### config.mk
export PLATFORM = asap7
export DESIGN_NAME = neorv32_wb_arbiter
export DESIGN_NICKNAME = d
export VERILOG_FILES = /design/src/rtl/neorv32_wb_arbiter_pkg.sv /design/src/rtl/neorv32_wb_req_latch.sv /design/src/rtl/neorv32_wb_arbiter.sv
export SDC_FILE = /design/constraint.sdc
export NUM_CORES = 1
export LEC_CHECK = 0
export BUFFER_PORTS_ARGS = -buffer_cell BUFx2_ASAP7_75t_R
export CAP_MARGIN = 20
export CELL_PAD_IN_SITES_DETAIL_PLACEMENT = 1
export CELL_PAD_IN_SITES_GLOBAL_PLACEMENT = 2
export CORE_AREA = 1 1 25.4 28
export CORNER = TC
export DETAILED_ROUTE_END_ITERATION = 8
export DIE_AREA = 0 0 26.4 29
export PLACE_DENSITY = 0.93
export SYNTH_ARGS = -nofsm -noshare
export SYNTH_HDL_FRONTEND = slang
export SYNTH_SLANG_ARGS = --single-unit
### constraint.sdc
# times in ps, capacitances in fF
create_clock -name i_clk -period 1045 [get_ports i_clk]
set_input_delay 104.5 -clock i_clk [delete_from_list [all_inputs] [get_ports i_clk]]
set_output_delay 104.5 -clock i_clk [all_outputs]
set_load 2 [all_outputs]
### src/rtl/neorv32_wb_arbiter_pkg.sv
// Shared types for the NEORV32 ibus/dbus to Wishbone-classic arbiter.
package neorv32_wb_arbiter_pkg;

    typedef enum logic {
        IDLE = 1'b0,
        BUS  = 1'b1
    } state_t;

    typedef enum logic {
        PORT_I = 1'b0,
        PORT_D = 1'b1
    } port_t;

    typedef struct packed {
        logic [31:0] addr;
        logic        rw;
        logic [3:0]  ben;
        logic [31:0] wdata;
    } req_t;

    localparam int DEFAULT_TIMEOUT = 255;

    // A port presents its captured request if one is waiting, otherwise the live inputs.
    function automatic req_t pick_req(input logic pending, input req_t cap, input req_t live);
        return pending ? cap : live;
    endfunction

endpackage

### src/rtl/neorv32_wb_req_latch.sv
// Per-port request holder: pending flag plus the captured request fields.
module neorv32_wb_req_latch
    import neorv32_wb_arbiter_pkg::*;
(
    input  logic        i_clk,
    input  logic        i_rst,
    input  logic        i_stb,
    input  logic [31:0] i_addr,
    input  logic        i_rw,
    input  logic [3:0]  i_ben,
    input  logic [31:0] i_wdata,
    input  logic        i_active,
    input  logic        i_clr,
    output logic        o_pending,
    output req_t        o_req
);

    logic r_pending;
    req_t r_req;
    logic w_accept;

    // A strobe while this port is already waiting or on the bus is dropped.
    assign w_accept = i_stb & ~r_pending & ~i_active;

    always_ff @(posedge i_clk or posedge i_rst) begin
        if (i_rst) begin
            r_pending <= 1'b0;
            r_req     <= '0;
        end else if (i_clr) begin
            r_pending <= 1'b0;
        end else if (w_accept) begin
            r_pending <= 1'b1;
            r_req     <= {i_addr, i_rw, i_ben, i_wdata};
        end
    end

    assign o_pending = r_pending;
    assign o_req     = r_req;

    a_no_overlap : assert property (@(posedge i_clk) disable iff (i_rst)
        !(i_stb && (r_pending || i_active)));

endmodule

### src/rtl/neorv32_wb_arbiter.sv
// Round-robin bridge of the NEORV32 ibus/dbus onto one Wishbone-classic master.
// state | meaning
// IDLE  | no Wishbone cycle; grant a pending or strobing port
// BUS   | cyc/stb high; wait for ack or timeout
module neorv32_wb_arbiter
    import neorv32_wb_arbiter_pkg::*;
#(
    parameter int TIMEOUT_CYCLES = DEFAULT_TIMEOUT
) (
    input  logic        i_clk,
    input  logic        i_rst,
    input  logic        i_ibus_stb,
    input  logic [31:0] i_ibus_addr,
    input  logic        i_ibus_rw,
    input  logic [3:0]  i_ibus_ben,
    input  logic [31:0] i_ibus_wdata,
    output logic [31:0] o_ibus_rdata,
    output logic        o_ibus_ack,
    output logic        o_ibus_err,
    input  logic        i_dbus_stb,
    input  logic [31:0] i_dbus_addr,
    input  logic        i_dbus_rw,
    input  logic [3:0]  i_dbus_ben,
    input  logic [31:0] i_dbus_wdata,
    output logic [31:0] o_dbus_rdata,
    output logic        o_dbus_ack,
    output logic        o_dbus_err,
    output logic        o_core_cyc,
    output logic        o_core_stb,
    output logic        o_core_we,
    output logic [3:0]  o_core_wstrb,
    output logic [31:0] o_core_addr,
    output logic [31:0] o_core_data_out,
    input  logic [31:0] i_core_data_in,
    input  logic        i_core_ack
);

    localparam int CNT_W = (TIMEOUT_CYCLES < 1) ? 1 : $clog2(TIMEOUT_CYCLES + 1);

    state_t r_state, w_state_nxt;
    port_t  r_grant, r_last_grant, w_win;
    logic   [CNT_W-1:0] r_cnt;

    logic   w_i_pend, w_d_pend, w_i_active, w_d_active, w_i_clr, w_d_clr;
    logic   w_i_req_v, w_d_req_v, w_grant_en, w_ack_hit, w_timeout;
    req_t   w_i_cap, w_d_cap, w_i_live, w_d_live, w_i_req, w_d_req, w_sel_req;

    logic        r_core_cyc, r_core_we;
    logic [3:0]  r_core_wstrb;
    logic [31:0] r_core_addr, r_core_data_out;
    logic        r_ibus_ack, r_ibus_err, r_dbus_ack, r_dbus_err;
    logic [31:0] r_ibus_rdata, r_dbus_rdata;

    assign w_i_active = (r_state == BUS) && (r_grant == PORT_I);
    assign w_d_active = (r_state == BUS) && (r_grant == PORT_D);
    assign w_i_clr    = w_grant_en && (w_win == PORT_I);
    assign w_d_clr    = w_grant_en && (w_win == PORT_D);

    neorv32_wb_req_latch u_ibus_latch (
        .i_clk    (i_clk),
        .i_rst    (i_rst),
        .i_stb    (i_ibus_stb),
        .i_addr   (i_ibus_addr),
        .i_rw     (i_ibus_rw),
        .i_ben    (i_ibus_ben),
        .i_wdata  (i_ibus_wdata),
        .i_active (w_i_active),
        .i_clr    (w_i_clr),
        .o_pending(w_i_pend),
        .o_req    (w_i_cap)
    );

    neorv32_wb_req_latch u_dbus_latch (
        .i_clk    (i_clk),
        .i_rst    (i_rst),
        .i_stb    (i_dbus_stb),
        .i_addr   (i_dbus_addr),
        .i_rw     (i_dbus_rw),
        .i_ben    (i_dbus_ben),
        .i_wdata  (i_dbus_wdata),
        .i_active (w_d_active),
        .i_clr    (w_d_clr),
        .o_pending(w_d_pend),
        .o_req    (w_d_cap)
    );

    // Same-cycle strobes bypass the latch so the grant costs no extra cycle.
    assign w_i_live  = {i_ibus_addr, i_ibus_rw, i_ibus_ben, i_ibus_wdata};
    assign w_d_live  = {i_dbus_addr, i_dbus_rw, i_dbus_ben, i_dbus_wdata};
    assign w_i_req   = pick_req(w_i_pend, w_i_cap, w_i_live);
    assign w_d_req   = pick_req(w_d_pend, w_d_cap, w_d_live);
    assign w_i_req_v = w_i_pend | i_ibus_stb;
    assign w_d_req_v = w_d_pend | i_dbus_stb;

    always_ff @(posedge i_clk or posedge i_rst) begin
        if (i_rst) r_state <= IDLE;
        else       r_state <= w_state_nxt;
    end

    always_comb begin
        w_state_nxt = r_state;
        w_win       = PORT_I;
        w_grant_en  = 1'b0;
        w_ack_hit   = 1'b0;
        w_timeout   = 1'b0;
        if (r_state == IDLE) begin
            if (w_i_req_v || w_d_req_v) begin
                w_grant_en  = 1'b1;
                w_state_nxt = BUS;
                if (w_i_req_v && w_d_req_v)
                    w_win = (r_last_grant == PORT_I) ? PORT_D : PORT_I;
                else
                    w_win = w_d_req_v ? PORT_D : PORT_I;
            end
        end else begin
            // Ack takes priority over a timeout landing in the same cycle.
            if (i_core_ack) begin
                w_ack_hit   = 1'b1;
                w_state_nxt = IDLE;
            end else if (r_cnt == CNT_W'(TIMEOUT_CYCLES)) begin
                w_timeout   = 1'b1;
                w_state_nxt = IDLE;
            end
        end
        w_sel_req = (w_win == PORT_D) ? w_d_req : w_i_req;
    end

    always_ff @(posedge i_clk or posedge i_rst) begin
        if (i_rst) begin
            r_grant         <= PORT_I;
            r_last_grant    <= PORT_I;
            r_cnt           <= '0;
            r_core_cyc      <= 1'b0;
            r_core_we       <= 1'b0;
            r_core_wstrb    <= 4'b0000;
            r_core_addr     <= '0;
            r_core_data_out <= '0;
            r_ibus_ack      <= 1'b0;
            r_ibus_err      <= 1'b0;
            r_ibus_rdata    <= '0;
            r_dbus_ack      <= 1'b0;
            r_dbus_err      <= 1'b0;
            r_dbus_rdata    <= '0;
        end else begin
            r_ibus_ack   <= 1'b0;
            r_ibus_err   <= 1'b0;
            r_ibus_rdata <= '0;
            r_dbus_ack   <= 1'b0;
            r_dbus_err   <= 1'b0;
            r_dbus_rdata <= '0;
            if (w_grant_en) begin
                r_grant         <= w_win;
                r_last_grant    <= w_win;
                r_cnt           <= '0;
                r_core_cyc      <= 1'b1;
                r_core_we       <= w_sel_req.rw;
                r_core_wstrb    <= w_sel_req.rw ? w_sel_req.ben : 4'b0000;
                r_core_addr     <= w_sel_req.addr;
                r_core_data_out <= w_sel_req.rw ? w_sel_req.wdata : 32'h0;
            end else if (w_ack_hit) begin
                r_core_cyc <= 1'b0;
                if (r_grant == PORT_D) begin
                    r_dbus_ack   <= 1'b1;
                    r_dbus_rdata <= r_core_we ? 32'h0 : i_core_data_in;
                end else begin
                    r_ibus_ack   <= 1'b1;
                    r_ibus_rdata <= r_core_we ? 32'h0 : i_core_data_in;
                end
            end else if (w_timeout) begin
                r_core_cyc <= 1'b0;
                if (r_grant == PORT_D) r_dbus_err <= 1'b1;
                else                   r_ibus_err <= 1'b1;
            end else if (r_state == BUS) begin
                r_cnt <= r_cnt + 1'b1;
            end
        end
    end

    assign o_core_cyc      = r_core_cyc;
    assign o_core_stb      = r_core_cyc;
    assign o_core_we       = r_core_we;
    assign o_core_wstrb    = r_core_wstrb;
    assign o_core_addr     = r_core_addr;
    assign o_core_data_out = r_core_data_out;
    assign o_ibus_ack      = r_ibus_ack;
    assign o_ibus_err      = r_ibus_err;
    assign o_ibus_rdata    = r_ibus_rdata;
    assign o_dbus_ack      = r_dbus_ack;
    assign o_dbus_err      = r_dbus_err;
    assign o_dbus_rdata    = r_dbus_rdata;

endmodule

==> metrics.cfg, run 1 <==
[logic_synthesis]
synthFlopType=DFFASRHQNx1
netlist_area_um2=258
yosys_warnings=1
ys_ff_latch=288
ys_seq_area_share_pct=42.4
synth.avg_cell_area_um2=0.151
ys_types=33
syn_inst=1703
async_reset_ff_share_pct=100

[global_routing]
grt_use_total_pct=10.8
grt-ovfl-total=0
grtUsagem3_pct=23.5
grt_util_m4_pct=2.49
grt_pass1_wl_mm=10.5
grt_max_degree=95
gr-max-usage-layer=M2
grt_pass1_vias=17500
use_m2_pct=23.7

[timing]
finalMaxSlewViolations=0
setup_viol=0
period_share_pct=54.1
rsz0062_at_grt=false
tns_ps=0
finClkSkew_ps=9.12
slew_headroom_pct=11.3
min_period_ps=565
worstMarginPinSlew_ps=284
hold_slack_ps=32.1
finalHoldViolCount=0
fmax_ghz=1.77

[cts]
htree_levels=1
clock-sinks=288
cts-root-buf=BUFx8
ctsResizeCount=0
cts_buffer_depth=3
clk_latency_ps=90
cts_tree=done
cts_buffers=18
cts_setup_buffers=0
clkTransAtPathRegs_ps=16
cts_hold_buf=0

[route]
wirelength_mm=7.05
ant_nets=0
drc_errors=0
drt_iter0_drc=338
vias_per_cell=7.66
post_drt_wl_per_cell_um=2.95
firstDrtPassIters=4
num_vias=18300

[outcome]
outcome=completed

[place]
place_congestion=0.591
dp.cells=2354
io_buffers=313
hpwlAfterDp_mm=4.78

[pwr]
switching_power_uw=760
power.share.clock_pct=13.8
combPwrFrac_pct=55.7
p_total_uw=1870
seq_power_share_pct=30.5
vdd_drop_max_uv=2690
swShare_pct=40.6
cell_internal_pwr_uw=1110
power_density_mw_per_mm2=6320
p_leak_uw=0.194

[min_path]
hp-start=i_core_data_in[28]
hp-class=in2reg

[floorplanning]
ios=314
num_rows=99
die_area_um2=766
initial_core_util_pct=39.6
chipWidth_um=26.4
coreArea_um2=651
dieHeight_um=29

[critical_path]
path_max_fanout=50
critical_path_class=reg2reg
endpoint_kind=register
startpoint=r_state
crit_required_ps=1114
regToRegStartpoint=r_state
start_kind=register
critPathArrivalTime_ps=634

[cells_and_area]
layoutNonFillerInstCount=2388
antenna_cells=0
layout-drive-gt1-share_pct=40.0
postLayoutCoreUtil_pct=45.5
final_cell_mix=BUFx2 (315), DFFASRHQNx1 (288), TIEHIx1 (288)
final_common_cell=BUFx2
final_nets=2354
syn_to_final_growth_pct=15.0

[job]
cap_viol_max_count=0

## final timing paths
path	depth (start not counted)	slack, ps	end
worst max register to register	4	480	o_core_addr[11]
worst min register to register	1	59	r_cnt[7]
worst max-delay path	4	480	o_core_addr[11]
min in group asynchronous	2	33	o_ibus_rdata[27]
max in group asynchronous	3	779	u_dbus_latch.o_req[53]
worst min-delay path	2	32	o_ibus_rdata[28]
## critical path, stage by stage, from the launching register on
cell and delay, ps:
DFFASRHQNx1 147, BUFx3 92, NAND2x2 92, BUFx3 88
OA31x2 70
## stage by stage
step,cell area [um2],setup WS (ps)
floorplan,270,144
detailed placement,288,505
global route,296,468
global placement,287,496
CTS,295,503
finish,296,480
## sequential cells by signal, summed over array words and instances, names as in the netlist, 4 cells and up
signal / cells
u_dbus_latch.o_req: 69
o_core_addr: 32
u_ibus_latch.o_req: 69
r_cnt: 8
o_core_data_out: 32
o_core_wstrb: 4
o_dbus_rdata: 32
o_ibus_rdata: 32
## routing by layer
layer	routed length [um]	part of all wire, %	up-vias
M6	0	0	0
M3	3600	51	1149
M4	693	9.8	214
M5	294	4.2	0
M7	0	0	-
M2	2470	35	10400
M1	-	-	6476
## power groups by stage
stage | Clock [uW] | Combinational [uW] | Sequential [uW]
2_1_floorplan | 0 | 896 | 567
3_3_place_gp | 0 | 1010 | 576
5_1_grt | 270 | 1090 | 578
3_5_place_dp | 0 | 1030 | 579
6_report | 258 | 1040 | 572
4_1_cts | 261 | 1040 | 572
## synth_stat cells, types with 2 or more instances
master,count,area (um2)
DFFASRHQNx1,288,109
INVx1,284,12.4
OA21x2,178,18.2
AO21x1,170,14.9
BUFx2,144,10.5
AO211x2,140,32.7
AND3x1,121,10.6
OA31x2,68,14.9
AND2x2,58,5.07
NAND2x1,51,4.46
NOR2x1,41,3.59
AND5x1,36,4.20
OA221x2,31,7.23
OR2x2,18,1.57
AND4x1,14,1.43
BUFx3,13,1.14
BUFx6f,11,1.60
OAI21x1,8,0.933
OR4x1,5,0.510
AOI21x1,3,0.350
BUFx4f,3,0.350
INVx2,3,0.175
OR3x1,3,0.262
NAND2x2,2,0.292
OA211x2,2,0.233
## area by class of cell
| cell class | instances | area, um2 |
|---|---|---|
| Multi-Input combinational cell | 955 | 122 |
| Fill cell | 3989 | 355 |
| Inverter | 288 | 12.8 |
| Timing Repair Buffer | 340 | 26.6 |
| Tap cell | 198 | 5.77 |
| Clock buffer | 26 | 6.74 |
| Sequential cell | 288 | 109 |
| Tie cell | 288 | 12.6 |
| Clock inverter | 5 | 0.467 |
## cell families after synthesis
family	share of synthesized area [%]
and+or+nand+nor	12.5
DFF	42.4
other	0.0170
buffers and inverters	10.2
xor gates and xnor gates	0.0622
AOI/OAI and AO/OA	34.9
(Power assumes the default switching activity.)
==> run 2: changes to the inputs <==
--- a/config.mk
+++ b/config.mk
@@ -5,15 +5,16 @@
 export SDC_FILE = /design/constraint.sdc
 export NUM_CORES = 1
 export LEC_CHECK = 0
+export ABC_AREA = 1
 export BUFFER_PORTS_ARGS = -buffer_cell BUFx2_ASAP7_75t_R
 export CAP_MARGIN = 20
 export CELL_PAD_IN_SITES_DETAIL_PLACEMENT = 1
 export CELL_PAD_IN_SITES_GLOBAL_PLACEMENT = 2
-export CORE_AREA = 1 1 25.4 28
+export CORE_AREA = 1 1 24.3 26.8
 export CORNER = TC
 export DETAILED_ROUTE_END_ITERATION = 8
-export DIE_AREA = 0 0 26.4 29
-export PLACE_DENSITY = 0.93
+export DIE_AREA = 0 0 25.3 27.8
+export PLACE_DENSITY = 0.91
 export SYNTH_ARGS = -nofsm -noshare
 export SYNTH_HDL_FRONTEND = slang
 export SYNTH_SLANG_ARGS = --single-unit
==> constraint.sdc (replaced) <==
# times in ps, capacitances in fF
create_clock -name i_clk -period 540 [get_ports i_clk]
set_input_delay 54 -clock i_clk [delete_from_list [all_inputs] [get_ports i_clk]]
set_output_delay 54 -clock i_clk [all_outputs]
set_load 2 [all_outputs]
==> run 2 against run 1 <==
Synthesized cell count decreased by 12%; via count decreased by 11%; register-to-register slack got worse by 360 ps; final area decreased by 4.7%; area after synthesis decreased by 13%; maximum frequency increased by 36%; worst hold slack got worse by 27 ps; worst setup slack got worse by 360 ps; critical endpoint is now u_dbus_latch.o_req[21]; largest cell class is now registers.
==> metrics.cfg, run 2 <==
[min_path]
hp-start=i_dbus_wdata[17]
hp-class=in2reg
min_path_cells=4  ; +2

[logic_synthesis]
yosys_warnings=1  ; unchanged
yosysTopAreaCell=DFFASRHQNx1
yosys-top-cells-area=DFFASRHQNx1 (49%), NOR2x1 (9.3%), OAI21x1 (7.4%)
yosys-top-cells-count=DFFASRHQNx1 (288), NOR2x1 (237), NAND2x1 (178), INVx1 (146), OAI21x1 (142)
synth.most_common_cell=DFFASRHQNx1
synthFlopType=DFFASRHQNx1
ys_ff_latch=288  ; unchanged
synth_xor_area_share_pct=0.359  ; +0.30 points
ys_seq_area_share_pct=48.9  ; +6.6 points
async_reset_ff_share_pct=100  ; unchanged
post_synth_and_or_nand_nor_area_fraction_pct=23.1  ; +11 points
netlist_area_um2=223  ; -13%
synth.avg_cell_area_um2=0.149  ; -1.8%
synth_comb_area_leader=simple AND/OR/NAND/NOR gates
synth_compound_area_share_pct=20.3  ; -15 points
syn_inst=1501  ; -12%
ys_types=30  ; -9.1%
netlist.area_leader.share_pct=48.9  ; +6.6 points
synthAdderAreaFrac_pct=0  ; unchanged

[floorplanning]
num_rows=95  ; -4.0%
initial_core_util_pct=37.4  ; -2.2 points
dieHeight_um=27.8  ; -4.1%
coreArea_um2=597  ; -8.3%
die_area_um2=703  ; -8.1%
ios=314  ; unchanged
chipWidth_um=25.3  ; -4.2%

[timing]
slew_headroom_pct=7.32  ; -3.9 points
period_share_pct=77.1  ; +23 points
rsz0062_at_grt=false
min_period_ps=416  ; -148 ps
setup_viol=0  ; unchanged
finClkSkew_ps=7.93  ; -1.20 ps
fmax_ghz=2.40  ; +36%
finalMaxSlewViolations=0  ; unchanged
worstMarginPinSlew_ps=297  ; +12.6 ps
hold_slack_ps=5.10  ; -27.0 ps
finalHoldViolCount=0  ; unchanged
tns_ps=0  ; unchanged

[place]
hpwlAfterDp_mm=3.74  ; -22%
io_buffers=313  ; unchanged
place_congestion=0.546  ; -7.6%
dpl_cell_area_um2=257  ; -11%

[global_routing]
grt_util_m4_pct=2.06  ; -0.44 points
use_m2_pct=21.2  ; -2.6 points
grt_pass1_vias=16100  ; -7.9%
grt_use_total_pct=9.52  ; -1.3 points
grt_max_degree=126  ; +33%
grtUsagem3_pct=20.9  ; -2.6 points
grt-ovfl-total=0  ; unchanged
gr-max-usage-layer=M2
grt_pass1_wl_mm=8.70  ; -17%

[pwr]
vdd_drop_max_uv=5760  ; +110%
power_density_mw_per_mm2=11200  ; +78%
p_leak_uw=0.188  ; -3.3%

[critical_path]
start_kind=register
crit_required_ps=599  ; -515 ps
regToRegStartpoint=r_state
path_max_fanout=76  ; +52%
endpoint_kind=register
r2r_slack_ps=124  ; -357 ps
crit_slowest_cell=DFFASRHQNx1
path_common_cell=AOI21x1
critical_path_class=reg2reg
critPathArrivalTime_ps=476  ; -158 ps
r2r_cells=7  ; +3
crit_chain=INVx2 > AOI21x1 > NAND2x2 > NAND2x1 > BUFx10 > NOR2x1 > AOI21x1
slowest_delay_ps=76  ; -71 ps
startpoint=r_state

[route]
drc_errors=0  ; unchanged
drt_iter0_drc=270  ; -20%
num_vias=16300  ; -11%
vias_per_cell=6.57  ; -14%
firstDrtPassIters=4  ; unchanged
ant_nets=0  ; unchanged
post_drt_wl_per_cell_um=2.23  ; -24%
wirelength_mm=5.54  ; -21%

[cts]
clk_latency_ps=88  ; -2 ps
ctsResizeCount=0  ; unchanged
cts_setup_buffers=0  ; unchanged
cts_buffer_depth=3  ; unchanged
cts_buffers=18  ; unchanged
clkTransAtPathRegs_ps=17  ; about the same
cts-root-buf=BUFx8
clock-sinks=288  ; unchanged
cts_tree=done
htree_levels=1  ; unchanged

[cells_and_area]
syn_to_final_growth_pct=26.7
final_nets=2456  ; +4.3%
final_common_cell=BUFx2
layout-drive-gt1-share_pct=34.3  ; -5.8 points
final_cell_mix=BUFx2 (558), DFFASRHQNx1 (288), TIEHIx1 (288)
antenna_cells=0  ; unchanged
post-route-cell-area_um2=283  ; -4.7%
nFillCells=3897  ; -2.3%

[outcome]
outcome=completed

[job]
cap_viol_max_count=0  ; unchanged

## run 2: changes by cell type after synthesis, moves of 36 or more
cell,previous run,this run
OA21x2,178,100
NOR2x1,41,237
AND2x2,58,14
NAND2x1,51,178
AOI21x1,3,75
AND5x1,36,0
AO211x2,140,0
BUFx2,144,72
INVx1,284,146
NAND2x2,2,52
OAI21x1,8,142
AO21x1,170,43
AND3x1,121,66
OA31x2,68,0
## run 2: critical path: cells and delay by family (launching register included)
family,cells,cell delay [ps]
AND/OR/NAND/NOR,3,101
flip-flops,1,76
buffers and inverters,2,70
AO/OA/AOI/OAI,2,46
## run 2: final cells by class
class / count / area [um2] / share of cell area, %
Timing Repair Buffer: 579 / 43.7 / 15.5
Sequential cell: 288 / 109 / 38.6
Inverter: 150 / 6.74 / 2.38
Clock buffer: 24 / 6.36 / 2.25
Clock inverter: 6 / 0.831 / 0.294
Multi-Input combinational cell: 956 / 97.7 / 34.6
Tie cell: 288 / 12.6 / 4.46
Tap cell: 190 / 5.54 / 1.96
## run 2: worst paths after layout
| kind | end |
|---|---|
| setup / recovery | u_dbus_latch.o_req[21] |
| hold / removal | u_dbus_latch.o_req[17] |
| setup reg to reg | u_dbus_latch.o_req[21] |
| hold reg to reg | u_ibus_latch.o_req[34] |
| max in group asynchronous | o_core_addr[24] |
| min in group asynchronous | o_core_data_out[9] |
## run 2: cells by family (layout without fill, tap and decap cells)
kind of cell           after synthesis  in the layout
AO/OA/AOI/OAI                      399            399
XOR/XNOR                             5              5
buffers and inverters              256            759
flip-flops                         288            288
other                                1            288
AND/OR/NAND/NOR                    552            552
## run 2: through the flow
stage / power (uW) / std cells / util (%) / worst slack, ps
after CTS: 3180 / 2472 / 47.2 / 185
after floorplan: 2440 / 1788 / - / 95.6
after detailed placement: 2660 / 2207 / 43.1 / 193
after global placement: 2630 / 2207 / 43.1 / 193
final: 3170 / 2481 / 47.3 / 124
after global routing: 3300 / 2481 / 47.3 / 126
## run 2: power breakdown
group	internal [uW]	switching, uW
Sequential	912	179
Combinational	628	966
Clock	252	234
Total	1790	1380
## run 2: timing repair
item / 4_1_cts / 5_1_grt
hold buffers: 235 / 8
setup endpoints to repair: 0 / 0
hold endpoints to repair: 220 / 18
## run 2: routing by layer
metal | part of all wire, % | wire [um] | vias up
M7 | 0 | 0 | -
M6 | 0 | 0 | 0
M5 | 3.4 | 191 | 6
M4 | 8.6 | 474 | 170
M3 | 52 | 2880 | 824
M2 | 36 | 2000 | 9264
M1 | - | - | 6036
==> run 3: changes to the inputs <==
--- a/config.mk
+++ b/config.mk
@@ -10,11 +10,11 @@
 export CAP_MARGIN = 20
 export CELL_PAD_IN_SITES_DETAIL_PLACEMENT = 1
 export CELL_PAD_IN_SITES_GLOBAL_PLACEMENT = 2
-export CORE_AREA = 1 1 24.3 26.8
+export CORE_AREA = 1 1 25.2 27.8
 export CORNER = TC
 export DETAILED_ROUTE_END_ITERATION = 8
-export DIE_AREA = 0 0 25.3 27.8
-export PLACE_DENSITY = 0.91
+export DIE_AREA = 0 0 26.2 28.8
+export PLACE_DENSITY = 0.89
 export SYNTH_ARGS = -nofsm -noshare
 export SYNTH_HDL_FRONTEND = slang
 export SYNTH_SLANG_ARGS = --single-unit
==> constraint.sdc (replaced) <==
# times in ps, capacitances in fF
create_clock -name i_clk -period 374 [get_ports i_clk]
set_input_delay 37.4 -clock i_clk [delete_from_list [all_inputs] [get_ports i_clk]]
set_output_delay 37.4 -clock i_clk [all_outputs]
set_load 2 [all_outputs]
==> run 3 against run 2 <==
Clock-buffer cell count fell by 4; power grew 49%; worst hold slack got worse by 1.0 ps; register-to-register slack got worse by 120 ps; sequential share of layout area fell by 2.4 points; first-iteration DRC count decreased by 2.2%; critical endpoint is now u_dbus_latch.o_req[18].
==> metrics.cfg, run 3 (synthesized netlist as in run 2, its figures left out) <==
[floorplanning]
initial_core_util_pct=34.9  ; -2.4 points
ios=314  ; unchanged
chipWidth_um=26.2  ; +3.6%
num_rows=98  ; +3.2%
coreArea_um2=639  ; +7.0%
dieHeight_um=28.8  ; +3.6%
die_area_um2=755  ; +7.3%

[timing]
fmax_ghz=2.70  ; +12%
period_share_pct=99.1  ; +22 points
setup_ws_ps=3.18  ; -120 ps
finalMaxSlewViolations=0  ; unchanged
min_period_ps=371  ; -45.7 ps
finClkSkew_ps=8.65  ; +0.720 ps
worstMarginPinSlew_ps=314  ; +17.8 ps
finalHoldViolCount=0  ; unchanged
slew_headroom_pct=1.76  ; -5.6 points
setup_viol=0  ; unchanged

[pwr]
power.share.clock_pct=15.1  ; -0.2 points
switching_power_uw=2050  ; +49%
seq_power_share_pct=33.0  ; -1.4 points
p_total_uw=4720  ; +49%
p_leak_uw=0.211  ; +13%
swShare_pct=43.5  ; +0.049 points
cell_internal_pwr_uw=2660  ; +49%
vdd_drop_max_uv=10300  ; +79%
combPwrFrac_pct=51.8  ; +1.5 points
power_density_mw_per_mm2=15600  ; +39%

[critical_path]
path_common_cell=AOI21x1
critical_path_class=reg2reg
endpoint_kind=register
crit_required_ps=434  ; -166 ps
crit_slowest_cell=DFFASRHQNx1
critPathArrivalTime_ps=431  ; -45 ps
path_max_fanout=70  ; -7.9%
path_delay_family=buffers and inverters
critPathBufInv=3  ; +1
slowest_delay_ps=64  ; -12 ps
crit_chain=INVx2 > AOI21x1 > NAND2x2 > NAND2x1 > BUFx24 > NOR2x1 > BUFx2 > AOI21x1
start_kind=register

[cts]
clk_latency_ps=88  ; about the same
htree_levels=1  ; unchanged
clkTransAtPathRegs_ps=17  ; about the same
cts_buffers=18  ; unchanged
clock-sinks=288  ; unchanged
cts-root-buf=BUFx8
cts_tree=done
cts_buffer_depth=3  ; unchanged

[global_routing]
grt_pass1_wl_mm=9.44  ; +8.5%
grt_use_total_pct=9.67  ; +0.15 points
grt-ovfl-total=0  ; unchanged
grt_pass1_vias=17300  ; +7.5%
grt_max_degree=94  ; -25%

[route]
post_drt_wl_per_cell_um=2.24  ; +0.44%
num_vias=17600  ; +8.1%
ant_nets=0  ; unchanged
vias_per_cell=6.47  ; -1.5%
drc_errors=0  ; unchanged
drt_iter0_drc=264  ; -2.2%
wirelength_mm=6.11  ; +10%
firstDrtPassIters=4  ; unchanged

[place]
place_ws_ps=24.1  ; -169 ps
io_buffers=313  ; unchanged
place_congestion=0.576  ; +5.5%
hpwlAfterDp_mm=3.77  ; +0.77%

[cells_and_area]
nFillCells=4222  ; +8.3%
multi_input_area_um2=97.8  ; about the same
syn_to_final_growth_pct=35.1
antenna_cells=0  ; unchanged
final_cell_mix=BUFx2 (776), DFFASRHQNx1 (288), TIEHIx1 (288)
layout-drive-gt1-share_pct=40.5  ; +6.2 points
final_nets=2690  ; +9.5%
final_common_cell=BUFx2
regArea_um2=109  ; unchanged

[outcome]
outcome=completed

[min_path]
hp-class=in2reg

[job]
cap_viol_max_count=0  ; unchanged

==> run 3: through the flow <==
stage	TNS (ps)	hold slack, ps	utilization, %	instance area, um2	cells
after detailed placement	0	55.8	40.6	259	2221
after CTS	0	-27.7	47.0	300	2705
after global routing	-12.4	0.449	47.2	302	2723
after global placement	0	55.3	40.6	259	2221
after floorplan	0	40.4	-	236	1788
final	0	4.07	47.2	302	2723
==> run 3: final timing paths <==
check | start | endpoint | slack, ps | depth (start not counted)
setup / recovery | r_state | u_dbus_latch.o_req[18] | 3 | 8
hold / removal | i_dbus_wdata[23] | u_dbus_latch.o_req[23] | 4 | 5
setup reg to reg | r_state | u_dbus_latch.o_req[18] | 3 | 8
hold reg to reg | u_ibus_latch.o_req[54] | u_ibus_latch.o_req[54] | 55 | 1
max in group asynchronous | i_rst | u_dbus_latch.o_req[61] | 195 | 6
min in group asynchronous | i_rst | o_ibus_rdata[26] | 17 | 5
==> run 3: worst min-delay path, cell delays in order <==
cell,delay (ps)
BUFx2,15
BUFx2,19
BUFx2,19
NOR2x1,10
AOI21x1,8
==> run 3: layout make-up <==
type / count / area share, %
Clock inverter: 12 / 0.629
Sequential cell: 288 / 36.2
Tie cell: 288 / 4.18
Tap cell: 196 / 1.90
Multi-Input combinational cell: 956 / 32.4
Clock buffer: 20 / 1.94
Timing Repair Buffer: 813 / 20.5
Inverter: 150 / 2.24
==> run 3: metal layers <==
metal	track usage [%]	routed length (um)	part of all wire (%)
M7	0	0	0
M6	0	0	0
M5	2.32	232	3.8
M4	1.85	539	8.8
M3	21.5	3190	52
M2	21.1	2140	35
==> run 3: power groups by stage <==
stage          clock network (uW)  registers, uW  logic, uW
6_report                      713           1560       2450
3_5_place_dp                    0           1580       2290
3_3_place_gp                    0           1570       2260
5_1_grt                       749           1580       2580
4_1_cts                       723           1560       2410
2_1_floorplan                   0           1540       1970
==> run 3: what timing repair did <==
item | CTS | global route
setup endpoints to repair | 0 | 28
endpoints found under the hold margin | 330 | 17
resized for setup | 0 | 2
hold buffers | 452 | 11
setup buffers | 0 | 7
